This run uses the ASAP7 PDK with modified .lib files. The gates' delay, capacitance and power values were changed, so the results differ from those of the original ASAP7. The other PDK files (.lef, .gds, wire RC) are unchanged.

**config.mk**
```make
export PLATFORM = asap7
export DESIGN_NAME = upsampler_pkt_framer_flat
export DESIGN_NICKNAME = d
export VERILOG_FILES = /design/src/rtl/upsampler_pkg.sv /design/src/rtl/upsampler_pkt_framer_if.sv /design/src/rtl/upsampler_pkt_framer_skid.sv /design/src/rtl/upsampler_pkt_framer.sv /design/src/flat_wrapper.sv
export SDC_FILE = /design/constraint.sdc
export NUM_CORES = 1
export LEC_CHECK = 0
export ABC_AREA = 1
export BUFFER_PORTS_ARGS = -buffer_cell BUFx2_ASAP7_75t_R
export CAP_MARGIN = 20
export CORE_UTILIZATION = 58
export CORNER = WC
export DETAILED_ROUTE_END_ITERATION = 16
export PLACE_DENSITY = 0.87
export SYNTH_ARGS = -nofsm -noshare
export SYNTH_HDL_FRONTEND = slang
export SYNTH_SLANG_ARGS = --single-unit
export TNS_END_PERCENT = 1
export WC_NLDM_LIB_FILES = /design/modified/asap7sc7p5t_AO_RVT_SS_nldm_211120.lib /design/modified/asap7sc7p5t_INVBUF_RVT_SS_nldm_220122.lib /design/modified/asap7sc7p5t_OA_RVT_SS_nldm_211120.lib /design/modified/asap7sc7p5t_SIMPLE_RVT_SS_nldm_211120.lib /design/modified/asap7sc7p5t_SEQ_RVT_SS_nldm_220123.lib
```
**constraint.sdc**
```tcl
# times in ps, capacitances in fF
create_clock -name i_clk -period 540 [get_ports i_clk]
set_input_delay 27 -clock i_clk [delete_from_list [all_inputs] [get_ports i_clk]]
set_output_delay 27 -clock i_clk [all_outputs]
set_load 0.5 [all_outputs]
```
**src/rtl/upsampler_pkg.sv**
```systemverilog
// Types and constants shared by the upSampler datapath blocks and their settings maps.
package upsampler_pkg;
  localparam logic [7:0] SR_SPP      = 8'd130;
  localparam int         DEFAULT_SPP = 256;

  typedef logic [15:0] spp_t;

  typedef struct packed {
    logic [15:0] i;
    logic [15:0] q;
  } sample_t;

  function automatic spp_t clamp_spp(spp_t v, spp_t max);
    return (v > max) ? max : v;
  endfunction
endpackage

```
**src/rtl/upsampler_pkt_framer_if.sv**
```systemverilog
// Sample stream in from the interpolator and framed stream out to axi_wrapper_mod.
interface upsampler_pkt_framer_if;
  import upsampler_pkg::*;

  sample_t din;
  logic    din_vld;
  logic    din_rdy;
  sample_t tdata;
  logic    tlast;
  logic    tvalid;
  logic    tready;

  modport master (input din, din_vld, tready, output din_rdy, tdata, tlast, tvalid);
  modport slave  (output din, din_vld, tready, input din_rdy, tdata, tlast, tvalid);
endinterface

```
**src/rtl/upsampler_pkt_framer_skid.sv**
```systemverilog
// Two-entry buffer (output register + skid register) whose input ready is a flop.
module axis_skid_buf #(
  parameter int W = 33
) (
  input  logic         clk,
  input  logic         rst,
  input  logic         clear,
  input  logic [W-1:0] in_data,
  input  logic         in_vld,
  output logic         in_rdy,
  output logic [W-1:0] out_data,
  output logic         out_vld,
  input  logic         out_rdy
);
  logic [W-1:0] skid_data;
  logic         skid_vld;
  logic         in_xfer;

  assign in_xfer = in_vld & in_rdy & ~clear;

  // in_rdy always tracks "skid empty" for the next cycle.
  always_ff @(posedge clk) begin
    if (rst) begin
      out_vld   <= 1'b0;
      out_data  <= '0;
      skid_vld  <= 1'b0;
      skid_data <= '0;
      in_rdy    <= 1'b0;
    end else if (clear) begin
      out_vld  <= 1'b0;
      skid_vld <= 1'b0;
      in_rdy   <= 1'b1;
    end else if (!out_vld || out_rdy) begin
      in_rdy <= 1'b1;
      if (skid_vld) begin
        out_data <= skid_data;
        out_vld  <= 1'b1;
        skid_vld <= 1'b0;
      end else begin
        out_vld <= in_xfer;
        if (in_xfer) out_data <= in_data;
      end
    end else if (in_xfer) begin
      skid_data <= in_data;
      skid_vld  <= 1'b1;
      in_rdy    <= 1'b0;
    end
  end
endmodule

```
**src/rtl/upsampler_pkt_framer.sv**
```systemverilog
// Frames the interpolator sample stream into SPP-long packets and counts completed packets.
module upsampler_pkt_framer
  import upsampler_pkg::spp_t;
  import upsampler_pkg::clamp_spp;
#(
  parameter logic [7:0] SR_SPP      = upsampler_pkg::SR_SPP,
  parameter int         DEFAULT_SPP = upsampler_pkg::DEFAULT_SPP,
  parameter int         MAX_SPP     = 1024
) (
  input  logic                          i_clk,
  input  logic                          i_rst,
  input  logic                          i_clear,
  input  logic                          i_set_stb,
  input  logic [7:0]                    i_set_addr,
  input  logic [31:0]                   i_set_data,
  upsampler_pkt_framer_if.master        bus,
  output spp_t                          o_spp,
  output logic [31:0]                   o_pkt_cnt
);
  localparam int CW = $clog2(MAX_SPP + 1);

  logic          spp_wr;
  logic          in_xfer;
  logic          out_xfer;
  logic          last;
  logic [CW-1:0] cnt;
  spp_t          pkt_len;
  spp_t          len;

  assign spp_wr   = i_set_stb && (i_set_addr == SR_SPP) && (i_set_data[15:0] != 16'd0);
  assign in_xfer  = bus.din_vld & bus.din_rdy & ~i_clear;
  assign out_xfer = bus.tvalid & bus.tready;

  // The first sample of a packet uses the live SPP; later samples use the latched length.
  assign len  = (cnt == '0) ? o_spp : pkt_len;
  assign last = (spp_t'(cnt) == len - 16'd1);

  always_ff @(posedge i_clk) begin
    if (i_rst) begin
      o_spp   <= spp_t'(DEFAULT_SPP);
      pkt_len <= spp_t'(DEFAULT_SPP);
      cnt     <= '0;
    end else begin
      if (spp_wr) o_spp <= clamp_spp(i_set_data[15:0], spp_t'(MAX_SPP));
      if (i_clear) begin
        cnt <= '0;
      end else if (in_xfer) begin
        if (cnt == '0) pkt_len <= o_spp;
        cnt <= last ? '0 : cnt + 1'b1;
      end
    end
  end

  always_ff @(posedge i_clk) begin
    if (i_rst || i_clear)          o_pkt_cnt <= '0;
    else if (out_xfer && bus.tlast) o_pkt_cnt <= o_pkt_cnt + 32'd1;
  end

  axis_skid_buf #(.W(33)) u_skid (
    .clk      (i_clk),
    .rst      (i_rst),
    .clear    (i_clear),
    .in_data  ({last, bus.din}),
    .in_vld   (bus.din_vld),
    .in_rdy   (bus.din_rdy),
    .out_data ({bus.tlast, bus.tdata}),
    .out_vld  (bus.tvalid),
    .out_rdy  (bus.tready)
  );
endmodule

```
**src/flat_wrapper.sv**
```systemverilog
// flat-port wrapper written by rule: the top's interface ports become plain ports
module upsampler_pkt_framer_flat import upsampler_pkg::spp_t; import upsampler_pkg::clamp_spp;
#(
  parameter logic [7:0] SR_SPP      = upsampler_pkg::SR_SPP,
  parameter int         DEFAULT_SPP = upsampler_pkg::DEFAULT_SPP,
  parameter int         MAX_SPP     = 1024
)
  (i_clk, i_rst, i_clear, i_set_stb, i_set_addr, i_set_data, o_spp, o_pkt_cnt, bus_din, bus_din_vld, bus_tready, bus_din_rdy, bus_tdata, bus_tlast, bus_tvalid);
  upsampler_pkt_framer_if bus_i ();
  input  logic i_clk;
  input  logic i_rst;
  input  logic i_clear;
  input  logic i_set_stb;
  input  logic [7:0] i_set_addr;
  input  logic [31:0] i_set_data;
  output spp_t o_spp;
  output logic [31:0] o_pkt_cnt;
  input wire logic [$bits(bus_i.din)-1:0] bus_din;
  input wire logic [$bits(bus_i.din_vld)-1:0] bus_din_vld;
  input wire logic [$bits(bus_i.tready)-1:0] bus_tready;
  output wire logic [$bits(bus_i.din_rdy)-1:0] bus_din_rdy;
  output wire logic [$bits(bus_i.tdata)-1:0] bus_tdata;
  output wire logic [$bits(bus_i.tlast)-1:0] bus_tlast;
  output wire logic [$bits(bus_i.tvalid)-1:0] bus_tvalid;
  assign bus_i.din = bus_din;
  assign bus_i.din_vld = bus_din_vld;
  assign bus_i.tready = bus_tready;
  assign bus_din_rdy = bus_i.din_rdy;
  assign bus_tdata = bus_i.tdata;
  assign bus_tlast = bus_i.tlast;
  assign bus_tvalid = bus_i.tvalid;
  upsampler_pkt_framer #(.SR_SPP(SR_SPP), .DEFAULT_SPP(DEFAULT_SPP), .MAX_SPP(MAX_SPP)) u_core (.i_clk(i_clk), .i_rst(i_rst), .i_clear(i_clear), .i_set_stb(i_set_stb), .i_set_addr(i_set_addr), .i_set_data(i_set_data), .bus(bus_i), .o_spp(o_spp), .o_pkt_cnt(o_pkt_cnt));
endmodule
```
**asap7_excerpts/config.mk**
```make
# Excerpt of asap7/config.mk
# A value set with ?= is a default, which the design's own settings replace.
export DONT_USE_CELLS          = *x1p*_ASAP7* *xp*_ASAP7*
export DONT_USE_CELLS          += SDF* ICG*
export PLACE_DENSITY ?= 0.60
export MIN_ROUTING_LAYER       ?= M2
export MIN_CLK_ROUTING_LAYER   ?= M4
export MAX_ROUTING_LAYER       ?= M7
```
**asap7_excerpts/tech.lef**
```lef
# Excerpt of asap7/lef/asap7_tech_1x_201209.lef
LAYER M2
  TYPE ROUTING ;
  DIRECTION HORIZONTAL ;
  WIDTH 0.018 ;
  PITCH 0.045 0.036 ;
END M2
LAYER M3
  TYPE ROUTING ;
  DIRECTION VERTICAL ;
  PITCH 0.036 ;
  WIDTH 0.018 ;
END M3
LAYER M4
  TYPE ROUTING ;
  DIRECTION HORIZONTAL ;
  PITCH 0.048 ;
  WIDTH 0.024 ;
END M4
LAYER M5
  TYPE ROUTING ;
  DIRECTION VERTICAL ;
  PITCH 0.048 ;
  WIDTH 0.024 ;
END M5
LAYER M6
  TYPE ROUTING ;
  DIRECTION HORIZONTAL ;
  PITCH 0.064 ;
  WIDTH 0.032 ;
END M6
LAYER M7
  TYPE ROUTING ;
  DIRECTION VERTICAL ;
  PITCH 0.064 ;
  WIDTH 0.032 ;
  TYPE ROUTING ;
  DIRECTION VERTICAL ;
END M7
# Excerpt of asap7/lef/asap7sc7p5t_28_R_1x_220121a.lef
SITE asap7sc7p5t
  CLASS CORE ;
  SIZE 0.054 BY 0.270 ;
END asap7sc7p5t
```
**asap7_excerpts/setRC.tcl**
```tcl
# Excerpt of asap7/setRC.tcl
# Resistance in kohm and capacitance in fF, per um of wire. Final timing uses extracted values instead.
set_layer_rc -layer M2 -resistance 4.62311E-02 -capacitance 1.84542E-01
set_layer_rc -layer M3 -resistance 3.63251E-02 -capacitance 1.53955E-01
set_layer_rc -layer M4 -resistance 2.03083E-02 -capacitance 1.89434E-01
set_layer_rc -layer M5 -resistance 1.93005E-02 -capacitance 1.71593E-01
set_layer_rc -layer M6 -resistance 1.18619E-02 -capacitance 1.76146E-01
set_layer_rc -layer M7 -resistance 1.25311E-02 -capacitance 1.47030E-01
set_wire_rc -signal -resistance 3.23151E-02 -capacitance 1.73323E-01
set_wire_rc -clock -resistance 5.13971E-02 -capacitance 1.44549E-01
```
**asap7_excerpts/modified/cells.lib**
```liberty
/* Modified .lib (not the original ASAP7 values) */
/* Excerpt of the modified library that the flow read. Cells: for some kinds of gate, the type with
   the most instances after synthesis. It also covers part of the worst setup path after synthesis.
   Delay tables are given for some arcs of that path, cut to the rows and columns near its slews and
   loads. Further tables are examples, with their first few index points only. All files have the
   units and conditions of the first. Everything else is left out. */
/* /design/modified/asap7sc7p5t_AO_RVT_SS_nldm_211120.lib (modified) */
library (asap7sc7p5t_AO_RVT_SS_nldm_211120) {
  delay_model : table_lookup;
  capacitive_load_unit (1,ff);
  leakage_power_unit : "1pW";
  time_unit : "1ps";
  voltage_unit : "1V";
  nom_voltage : 0.63;
  lu_table_template (delay_template_7x7_x1) {
    variable_1 : input_net_transition;
    variable_2 : total_output_net_capacitance;
  }
  cell (AO21x1_ASAP7_75t_R) {
    area : 0.08748;
    leakage_power () {
      value : 1276.46;
    }
    pin (Y) {
      direction : output;
      function : "(A1 * A2) + (B)";
      timing () {
        related_pin : "A1";
        timing_sense : positive_unate;
        timing_type : combinational;
        cell_rise (delay_template_7x7_x1) {
          index_1 ("5, 10, 20");
          index_2 ("0.72, 1.44");
          values ( \
            "22.0774, 26.7753", \
            "23.2071, 27.9078", \
            "25.3922, 30.0623" \
          );
        }
      }
    }
    pin (A1) {
      direction : input;
      capacitance : 0.550521;
    }
    pin (A2) {
      direction : input;
      capacitance : 0.56523;
    }
    pin (B) {
      direction : input;
      capacitance : 0.566181;
    }
  }
}
/* /design/modified/asap7sc7p5t_INVBUF_RVT_SS_nldm_220122.lib (modified) */
library (asap7sc7p5t_INVBUF_RVT_SS_nldm_211120) {
  lu_table_template (delay_template_7x7_x1) {
    variable_1 : input_net_transition;
    variable_2 : total_output_net_capacitance;
  }
  cell (BUFx12f_ASAP7_75t_R) {
    area : 0.26244;
    pin (Y) {
      direction : output;
      function : "A";
      timing () {
        related_pin : "A";
        timing_sense : positive_unate;
        timing_type : combinational;
        cell_fall (delay_template_7x7_x1) {
          index_1 ("10, 20");
          index_2 ("5.76, 11.52");
          values ( \
            "15.5541, 17.6711", \
            "17.7262, 19.8495" \
          );
        }
      }
    }
    pin (A) {
      direction : input;
      capacitance : 1.87118;
    }
  }
  cell (BUFx2_ASAP7_75t_R) {
    area : 0.0729;
    leakage_power () {
      value : 2017.91;
    }
    pin (Y) {
      direction : output;
      function : "A";
    }
    pin (A) {
      direction : input;
      capacitance : 0.43559;
    }
  }
  cell (INVx1_ASAP7_75t_R) {
    area : 0.04374;
    leakage_power () {
      value : 452.581;
    }
    pin (Y) {
      direction : output;
      function : "!A";
    }
    pin (A) {
      direction : input;
      capacitance : 0.463013;
    }
  }
  cell (INVx3_ASAP7_75t_R) {
    area : 0.0729;
    pin (Y) {
      direction : output;
      function : "!A";
      timing () {
        related_pin : "A";
        timing_sense : negative_unate;
        timing_type : combinational;
        cell_rise (delay_template_7x7_x1) {
          index_1 ("20, 40, 80");
          index_2 ("1.44, 2.88");
          values ( \
            "11.6404, 15.1789", \
            "15.3402, 20.258", \
            "20.0031, 26.8316" \
          );
        }
      }
    }
    pin (A) {
      direction : input;
      capacitance : 1.31374;
    }
  }
}
/* /design/modified/asap7sc7p5t_OA_RVT_SS_nldm_211120.lib (modified) */
library (asap7sc7p5t_OA_RVT_SS_nldm_211120) {
  lu_table_template (delay_template_7x7_x1) {
    variable_1 : input_net_transition;
    variable_2 : total_output_net_capacitance;
  }
  power_lut_template (power_template_7x7_x1) {
    variable_1 : input_transition_time;
    variable_2 : total_output_net_capacitance;
  }
  cell (OA21x2_ASAP7_75t_R) {
    area : 0.10206;
    leakage_power () {
      value : 2046.46;
    }
    pin (Y) {
      direction : output;
      function : "(A1 * B) + (A2 * B)";
      timing () {
        related_pin : "A1";
        timing_sense : positive_unate;
        timing_type : combinational;
        cell_rise (delay_template_7x7_x1) {
          index_1 ("5, 10");
          index_2 ("1.44, 2.88");
          values ( \
            "27.7815, 33.1195", \
            "29.1901, 34.5355" \
          );
        }
      }
      internal_power () {
        related_pin : "B";
        when : "(!A1 * A2)";
        rise_power (power_template_7x7_x1) {
          index_1 ("5, 10");
          index_2 ("1.44, 2.88");
          values ( \
            "0.123889, 0.129331", \
            "0.122155, 0.127406" \
          );
        }
      }
    }
    pin (A1) {
      direction : input;
      capacitance : 0.492485;
    }
    pin (A2) {
      direction : input;
      capacitance : 0.521207;
    }
    pin (B) {
      direction : input;
      capacitance : 0.510344;
    }
  }
}
/* /design/modified/asap7sc7p5t_SIMPLE_RVT_SS_nldm_211120.lib (modified) */
library (asap7sc7p5t_SIMPLE_RVT_SS_nldm_211120) {
  lu_table_template (delay_template_7x7_x1) {
    variable_1 : input_net_transition;
    variable_2 : total_output_net_capacitance;
  }
  power_lut_template (power_template_7x7_x1) {
    variable_1 : input_transition_time;
    variable_2 : total_output_net_capacitance;
  }
  cell (AND2x2_ASAP7_75t_R) {
    area : 0.08748;
    leakage_power () {
      value : 1468;
    }
    pin (Y) {
      direction : output;
      function : "(A * B)";
    }
    pin (A) {
      direction : input;
      capacitance : 0.384847;
    }
    pin (B) {
      direction : input;
      capacitance : 0.421734;
    }
  }
  cell (AND3x4_ASAP7_75t_R) {
    area : 0.20412;
    pin (Y) {
      direction : output;
      function : "(A * B * C)";
      timing () {
        related_pin : "A";
        timing_sense : positive_unate;
        timing_type : combinational;
        cell_fall (delay_template_7x7_x1) {
          index_1 ("5, 10");
          index_2 ("2.88, 5.76");
          values ( \
            "29.3555, 33.6862", \
            "30.6843, 35.0145" \
          );
        }
      }
    }
    pin (A) {
      direction : input;
      capacitance : 0.7995;
    }
    pin (B) {
      direction : input;
      capacitance : 0.76337;
    }
    pin (C) {
      direction : input;
      capacitance : 0.790771;
    }
  }
  cell (NAND2x1_ASAP7_75t_R) {
    area : 0.08748;
    leakage_power () {
      value : 826.119;
    }
    pin (Y) {
      direction : output;
      function : "(!A) + (!B)";
      internal_power () {
        related_pin : "B";
        rise_power (power_template_7x7_x1) {
          index_1 ("5, 10");
          index_2 ("0.72, 1.44, 2.88");
          values ( \
            "0.103739, 0.106984, 0.109344", \
            "0.0994783, 0.103541, 0.106355" \
          );
        }
      }
    }
    pin (A) {
      direction : input;
      capacitance : 0.702923;
    }
    pin (B) {
      direction : input;
      capacitance : 0.702577;
    }
  }
  cell (NAND2x2_ASAP7_75t_R) {
    area : 0.1458;
    pin (Y) {
      direction : output;
      function : "(!A) + (!B)";
      timing () {
        related_pin : "B";
        timing_sense : negative_unate;
        timing_type : combinational;
        cell_fall (delay_template_7x7_x1) {
          index_1 ("20, 40");
          index_2 ("1.44, 2.88, 5.76");
          values ( \
            "11.0771, 13.999, 19.1211", \
            "14.2331, 18.2893, 24.5948" \
          );
        }
      }
    }
    pin (A) {
      direction : input;
      capacitance : 1.36133;
    }
    pin (B) {
      direction : input;
      capacitance : 1.45232;
    }
  }
  cell (NOR2x1_ASAP7_75t_R) {
    area : 0.08748;
    leakage_power () {
      value : 1352.53;
    }
    pin (Y) {
      direction : output;
      function : "(!A * !B)";
    }
    pin (A) {
      direction : input;
      capacitance : 0.705154;
    }
    pin (B) {
      direction : input;
      capacitance : 0.716741;
    }
  }
  cell (NOR3x1_ASAP7_75t_R) {
    area : 0.16038;
    pin (Y) {
      direction : output;
      function : "(!A * !B * !C)";
      timing () {
        related_pin : "B";
        timing_sense : negative_unate;
        timing_type : combinational;
        cell_fall (delay_template_7x7_x1) {
          index_1 ("20, 40, 80");
          index_2 ("0.72, 1.44, 2.88");
          values ( \
            "18.2296, 21.6345, 28.3471", \
            "24.4836, 28.4658, 35.5399", \
            "33.5672, 39.109, 48.3441" \
          );
        }
      }
    }
    pin (A) {
      direction : input;
      capacitance : 0.927488;
    }
    pin (B) {
      direction : input;
      capacitance : 0.899062;
    }
    pin (C) {
      direction : input;
      capacitance : 0.865223;
    }
  }
  cell (OR3x1_ASAP7_75t_R) {
    area : 0.08748;
    leakage_power () {
      value : 1345.95;
    }
    pin (Y) {
      direction : output;
      function : "(A) + (B) + (C)";
    }
    pin (A) {
      direction : input;
      capacitance : 0.406392;
    }
    pin (B) {
      direction : input;
      capacitance : 0.378068;
    }
    pin (C) {
      direction : input;
      capacitance : 0.378454;
    }
  }
  cell (OR3x2_ASAP7_75t_R) {
    area : 0.10206;
    pin (Y) {
      direction : output;
      function : "(A) + (B) + (C)";
      timing () {
        related_pin : "C";
        timing_sense : positive_unate;
        timing_type : combinational;
        cell_fall (delay_template_7x7_x1) {
          index_1 ("10, 20");
          index_2 ("1.44, 2.88");
          values ( \
            "34.9236, 38.9802", \
            "36.167, 40.2004" \
          );
        }
      }
    }
    pin (A) {
      direction : input;
      capacitance : 0.406808;
    }
    pin (B) {
      direction : input;
      capacitance : 0.376482;
    }
    pin (C) {
      direction : input;
      capacitance : 0.398339;
    }
  }
  cell (TIELOx1_ASAP7_75t_R) {
    area : 0.04374;
    leakage_power () {
      value : 1.44793;
    }
    pin (L) {
      direction : output;
      function : "0";
    }
  }
  cell (XOR2x2_ASAP7_75t_R) {
    area : 0.16038;
    leakage_power () {
      value : 2139.49;
    }
    pin (Y) {
      direction : output;
      function : "(A * !B) + (!A * B)";
      timing () {
        related_pin : "A";
        timing_sense : positive_unate;
        timing_type : combinational;
        when : "!B";
        cell_rise (delay_template_7x7_x1) {
          index_1 ("5, 10");
          index_2 ("1.44, 2.88, 5.76");
          values ( \
            "34.3404, 40.6877, 51.624", \
            "35.8546, 42.1883, 53.1169" \
          );
        }
      }
    }
    pin (A) {
      direction : input;
      capacitance : 0.779475;
    }
    pin (B) {
      direction : input;
      capacitance : 0.829064;
    }
  }
}
/* /design/modified/asap7sc7p5t_SEQ_RVT_SS_nldm_220123.lib (modified) */
library (asap7sc7p5t_SEQ_RVT_SS_nldm_220123) {
  lu_table_template (delay_template_7x7) {
    variable_1 : input_net_transition;
    variable_2 : total_output_net_capacitance;
  }
  power_lut_template (passive_power_template_7x1) {
    variable_1 : input_transition_time;
  }
  cell (DFFHQNx1_ASAP7_75t_R) {
    area : 0.2916;
    leakage_power () {
      value : 2361.18;
    }
    pin (QN) {
      direction : output;
      function : "IQN";
      timing () {
        related_pin : "CLK";
        timing_sense : non_unate;
        timing_type : rising_edge;
        cell_fall (delay_template_7x7) {
          index_1 ("5, 10");
          index_2 ("2.88, 5.76");
          values ( \
            "53.2943, 64.5277", \
            "54.3691, 65.6056" \
          );
        }
      }
    }
    pin (CLK) {
      direction : input;
      capacitance : 0.442172;
      internal_power () {
        when : "(!D * !QN)";
        fall_power (passive_power_template_7x1) {
          index_1 ("5, 10, 20");
          values ( \
            "0.221138, 0.220108, 0.2181" \
          );
        }
      }
    }
    pin (D) {
      direction : input;
      capacitance : 0.519479;
    }
    ff (IQN,IQNN) {
      clocked_on : "CLK";
      next_state : "!D";
    }
  }
}
```
(results with the modified .lib)
# ---- Use of the excerpt's cells after synthesis
# cell_type count total_area_um2
set synth_cells_by_type {}
lappend synth_cells_by_type {DFFHQNx1 139 40.532}
lappend synth_cells_by_type {NAND2x1 135 11.810}
lappend synth_cells_by_type {INVx1 129 5.642}
lappend synth_cells_by_type {OA21x2 89 9.083}
lappend synth_cells_by_type {NOR2x1 84 7.348}
lappend synth_cells_by_type {BUFx2 77 5.613}
lappend synth_cells_by_type {AO21x1 60 5.249}
lappend synth_cells_by_type {AND2x2 29 2.537}
lappend synth_cells_by_type {OR3x1 27 2.362}
lappend synth_cells_by_type {XOR2x2 21 3.368}
lappend synth_cells_by_type {NAND2x2 20 2.916}
lappend synth_cells_by_type {AND3x4 10 2.041}
lappend synth_cells_by_type {NOR3x1 5 0.802}
lappend synth_cells_by_type {BUFx12f 3 0.787}
lappend synth_cells_by_type {OR3x2 2 0.204}
lappend synth_cells_by_type {INVx3 2 0.146}
lappend synth_cells_by_type {TIELOx1 1 0.044}
lappend synth_cells_by_type {{other types (22)} 174 21.141}
lappend synth_cells_by_type {{all cells} 1007 121.626}

# ---- Slew, load and delay along the worst setup path after synthesis
# OpenSTA, ideal clock, no wires.
dict set report synth_path_start {
  kind {reg2reg}
  launch_clock_arrival_ps 0.0
}
# cell_type pins edges in_slew_ps fanout load_cap_fF arc_delay_ps
set synth_arcs {}
lappend synth_arcs {DFFHQNx1 CLK->QN rise->fall 0.0 5 4.68 59.2}
lappend synth_arcs {INVx3 A->Y fall->rise 42.3 3 2.72 20.1}
lappend synth_arcs {NOR3x1 B->Y rise->fall 23.2 3 2.58 28.1}
lappend synth_arcs {BUFx6f A->Y fall->fall 38.6 10 9.68 25.9}
lappend synth_arcs {NAND3x2 C->Y fall->rise 14.6 1 1.45 19.3}
lappend synth_arcs {NAND2x2 B->Y rise->fall 24.1 2 2.26 13.5}
lappend synth_arcs {NAND2x2 B->Y fall->rise 14.9 6 3.81 19.1}
lappend synth_arcs {NOR2x2 A->Y rise->fall 30.4 3 2.99 23.3}
lappend synth_arcs {NAND2x2 B->Y fall->rise 24.4 10 6.94 30.0}
lappend synth_arcs {NOR2x1 A->Y rise->fall 47.9 1 0.72 23.6}
lappend synth_arcs {NOR2x1 B->Y fall->rise 22.0 1 0.72 15.7}
lappend synth_arcs {NOR2x1 B->Y rise->fall 19.0 1 0.71 14.0}
lappend synth_arcs {NOR2x1 A->Y fall->rise 16.0 1 0.70 15.9}
lappend synth_arcs {NAND2x1 A->Y rise->fall 16.6 3 1.78 14.9}
lappend synth_arcs {OR3x2 C->Y fall->fall 17.8 2 2.79 39.7}
lappend synth_arcs {BUFx12f A->Y fall->fall 19.1 10 8.00 18.4}
lappend synth_arcs {AND3x4 A->Y fall->fall 9.0 1 0.51 26.9}
dict set report synth_path_end {
  arrival_time_ps 407.5
  required_ps 535.0
  slack_ps 127.5
}

(results with the modified .lib)
==> results.yml <==
outcome:
  status: "finished clean"
worst_setup_path:
  crit_arrival_ps: 551
  critPathMaxFanout: 18
  end_kind: "register"
  crit_required_ps: 600
  critical_path_class: "reg -> reg"
  crit_path_start_kind: "register"
detailed_routing:
  vias: 8231
  ant_nets: 0
  drc_errors: 0
  m2_length_um: 827
  via_per_inst: 6.76
  wl_um: 2110
  wire_per_inst_um: 1.73
  route.m3.wl_um: 1040
  drtIter0Drc: 151
  drt-pass1-iter-count: 4
  m4WireLength_um: 178
job:
  cap_violations: 0
timing:
  drv_slew: 0
  max_slew_margin: 0.381
  setup_viol: 0
  hold_slack_ps: 5.77
  min_period_ps: 491
  fin_crit_sh: 0.909
  finalHoldViolations: 0
  tightest_slew_ps: 198
  rsz0062_at_grt: "no"
  max_freq_mhz: 2040
  fin_skew_ps: 4.71
  tns_ps: 0
cts:
  clock-sinks: 139
  post_cts_resized: 0
  clk_latency_ps: 67
  clkTransAtPathRegs_ps: 16
  cts_buffers: 17
  cts_setup_buffers: 0
  cts_root_buf: "BUFx4"
  tritoncts: "built"
  cts_buffer_depth: 2
  h-tree-depth: 4
  cts_hold_buf: 2
floorplan:
  die_area_um2: 272
  die_width_um: 16.5
  start_util: 0.589
  fp.dieH_um: 16.5
  core-area_um2: 206
  io_pins: 161
  rows: 53
logic_synthesis:
  netlist_area_um2: 122
  synth_cells: 1007
  seq_area_frac_synth: 0.333
  synth_flop_cell: "DFFHQNx1"
  synth-seq-cells: 139
  synth_cell_type_count: 39
  yosysWarnings: 1
  async_flop_share: 0
  syn_area_per_cell_um2: 0.121
worst_hold_path:
  min_path_type: "in -> reg"
place:
  port_buffers: 139
  hpwl_um: 1510
  place_congestion: 0.547
power:
  ir_drop_mv: 1.40
  leakage_nw: 1550
  power_density_nw_per_um2: 2500
grt:
  overflow: 0
  grt_pass1_wl_um: 3510
  grt_start_max_net_pins: 67
  grt_pass1_vias: 7903
  grtUsageTotal: 0.0974
finish:
  final_nets: 1177
  area_growth_syn_to_layout_pct: 11.4
  antenna_cells: 0
  drive_above_1_share: 0.379
[Yosys cell counts, drive strengths merged (20+ instances only)]
cell,instances,area share
DFFHQN,139,0.33
INV,136,0.050
OA21,89,0.075
OA211,33,0.032
AND3,35,0.035
BUF,87,0.060
XOR2,21,0.028
NOR2,89,0.066
NAND2,155,0.12
OR3,29,0.021
AOI21,20,0.019
NAND3,30,0.044
AO21,60,0.043
AND2,29,0.021
[area by class of cell]
cell class / count / area (um^2)
well taps: 106 / 3.09
repair buffers: 156 / 11.6
clock inverters: 15 / 2.81
multi-input cells: 644 / 67.7
clock buffers: 17 / 3.37
inverters: 136 / 6.09
tie cells: 5 / 0.219
fillers: 1051 / 70.9
flip-flops and latches: 139 / 40.5
[power breakdown]
part,switching (mW),leakage (nW),internal [mW],total (mW)
Sequential,0.00122,266,0.121,0.123
Clock,0.106,93.5,0.0709,0.177
Combinational,0.0221,1190,0.0146,0.0379
[worst paths after layout]
| kind | startpoint | cells past startpoint | slack (ps) | to |
|---|---|---|---|---|
| min reg2reg | u_core.pkt_len[10] | 1 | 48 | u_core.pkt_len[10] |
| max reg2reg | u_core.cnt[3] | 15 | 49 | u_core.cnt[4] |
| min | bus_din[25] | 2 | 6 | u_core.u_skid.skid_data[25] |
| max | u_core.cnt[3] | 15 | 49 | u_core.cnt[4] |
[cell usage in the layout, fill, tap and decap left out, drive strengths merged, types with 30 or more instances in the layout]
| master | count |
|---|---|
| OA211 | 33 |
| NAND2 | 155 |
| AND3 | 35 |
| NOR2 | 89 |
| OA21 | 89 |
| NAND3 | 30 |
| DFFHQN | 139 |
| INV | 145 |
| AO21 | 60 |
| BUF | 173 |
[cell families after synthesis]
family	Yosys count	share of synthesized area
simple gates	401	0.339
buf+inv	223	0.110
compound gates	219	0.186
xor+xnor	24	0.0316
flops	139	0.333
other cells	1	0.000360
[metrics by stage]
stage          utilization  area, um^2  instances  total power, mW  setup WS, ps
6_report             0.656         135       1218            0.338          49.3
5_1_grt              0.656         135       1218            0.352          27.5
4_1_cts              0.656         135       1218            0.341          49.0
3_5_place_dp         0.626         129       1184            0.163          58.6
3_3_place_gp         0.626         129       1184            0.163          63.1
2_1_floorplan            -         122       1011            0.154           127
[critical path, stage by stage, from the launching register on]
cell and delay [ps]:
DFFHQNx1 63, NAND2x1 31, NOR2x2 23, NAND3x2 55
NAND2x1 33, NAND2x2 25, NAND2x2 19, NOR2x2 24
NAND2x2 25, OR3x1 30, NAND2x1 12, NAND2x1 12
NOR2x1 14, NAND2x1 17, OR3x2 54, AND3x4 38
[layer usage]
metal	GRT usage	share of wire
M2	0.218	0.39
M3	0.197	0.49
M4	0.0319	0.084
M5	0.0275	0.030
M6	0	0
M7	0	0
[flip-flops by register name (all words and copies together), names as in the netlist, 11 cells and up]
register,flops
u_core.u_skid.skid_data,33
u_core.o_pkt_cnt,32
u_core.cnt,11
u_core.o_spp,11
u_core.pkt_len,16
u_core.u_skid.out_data,33
Power figures use the tool's default switching activity.
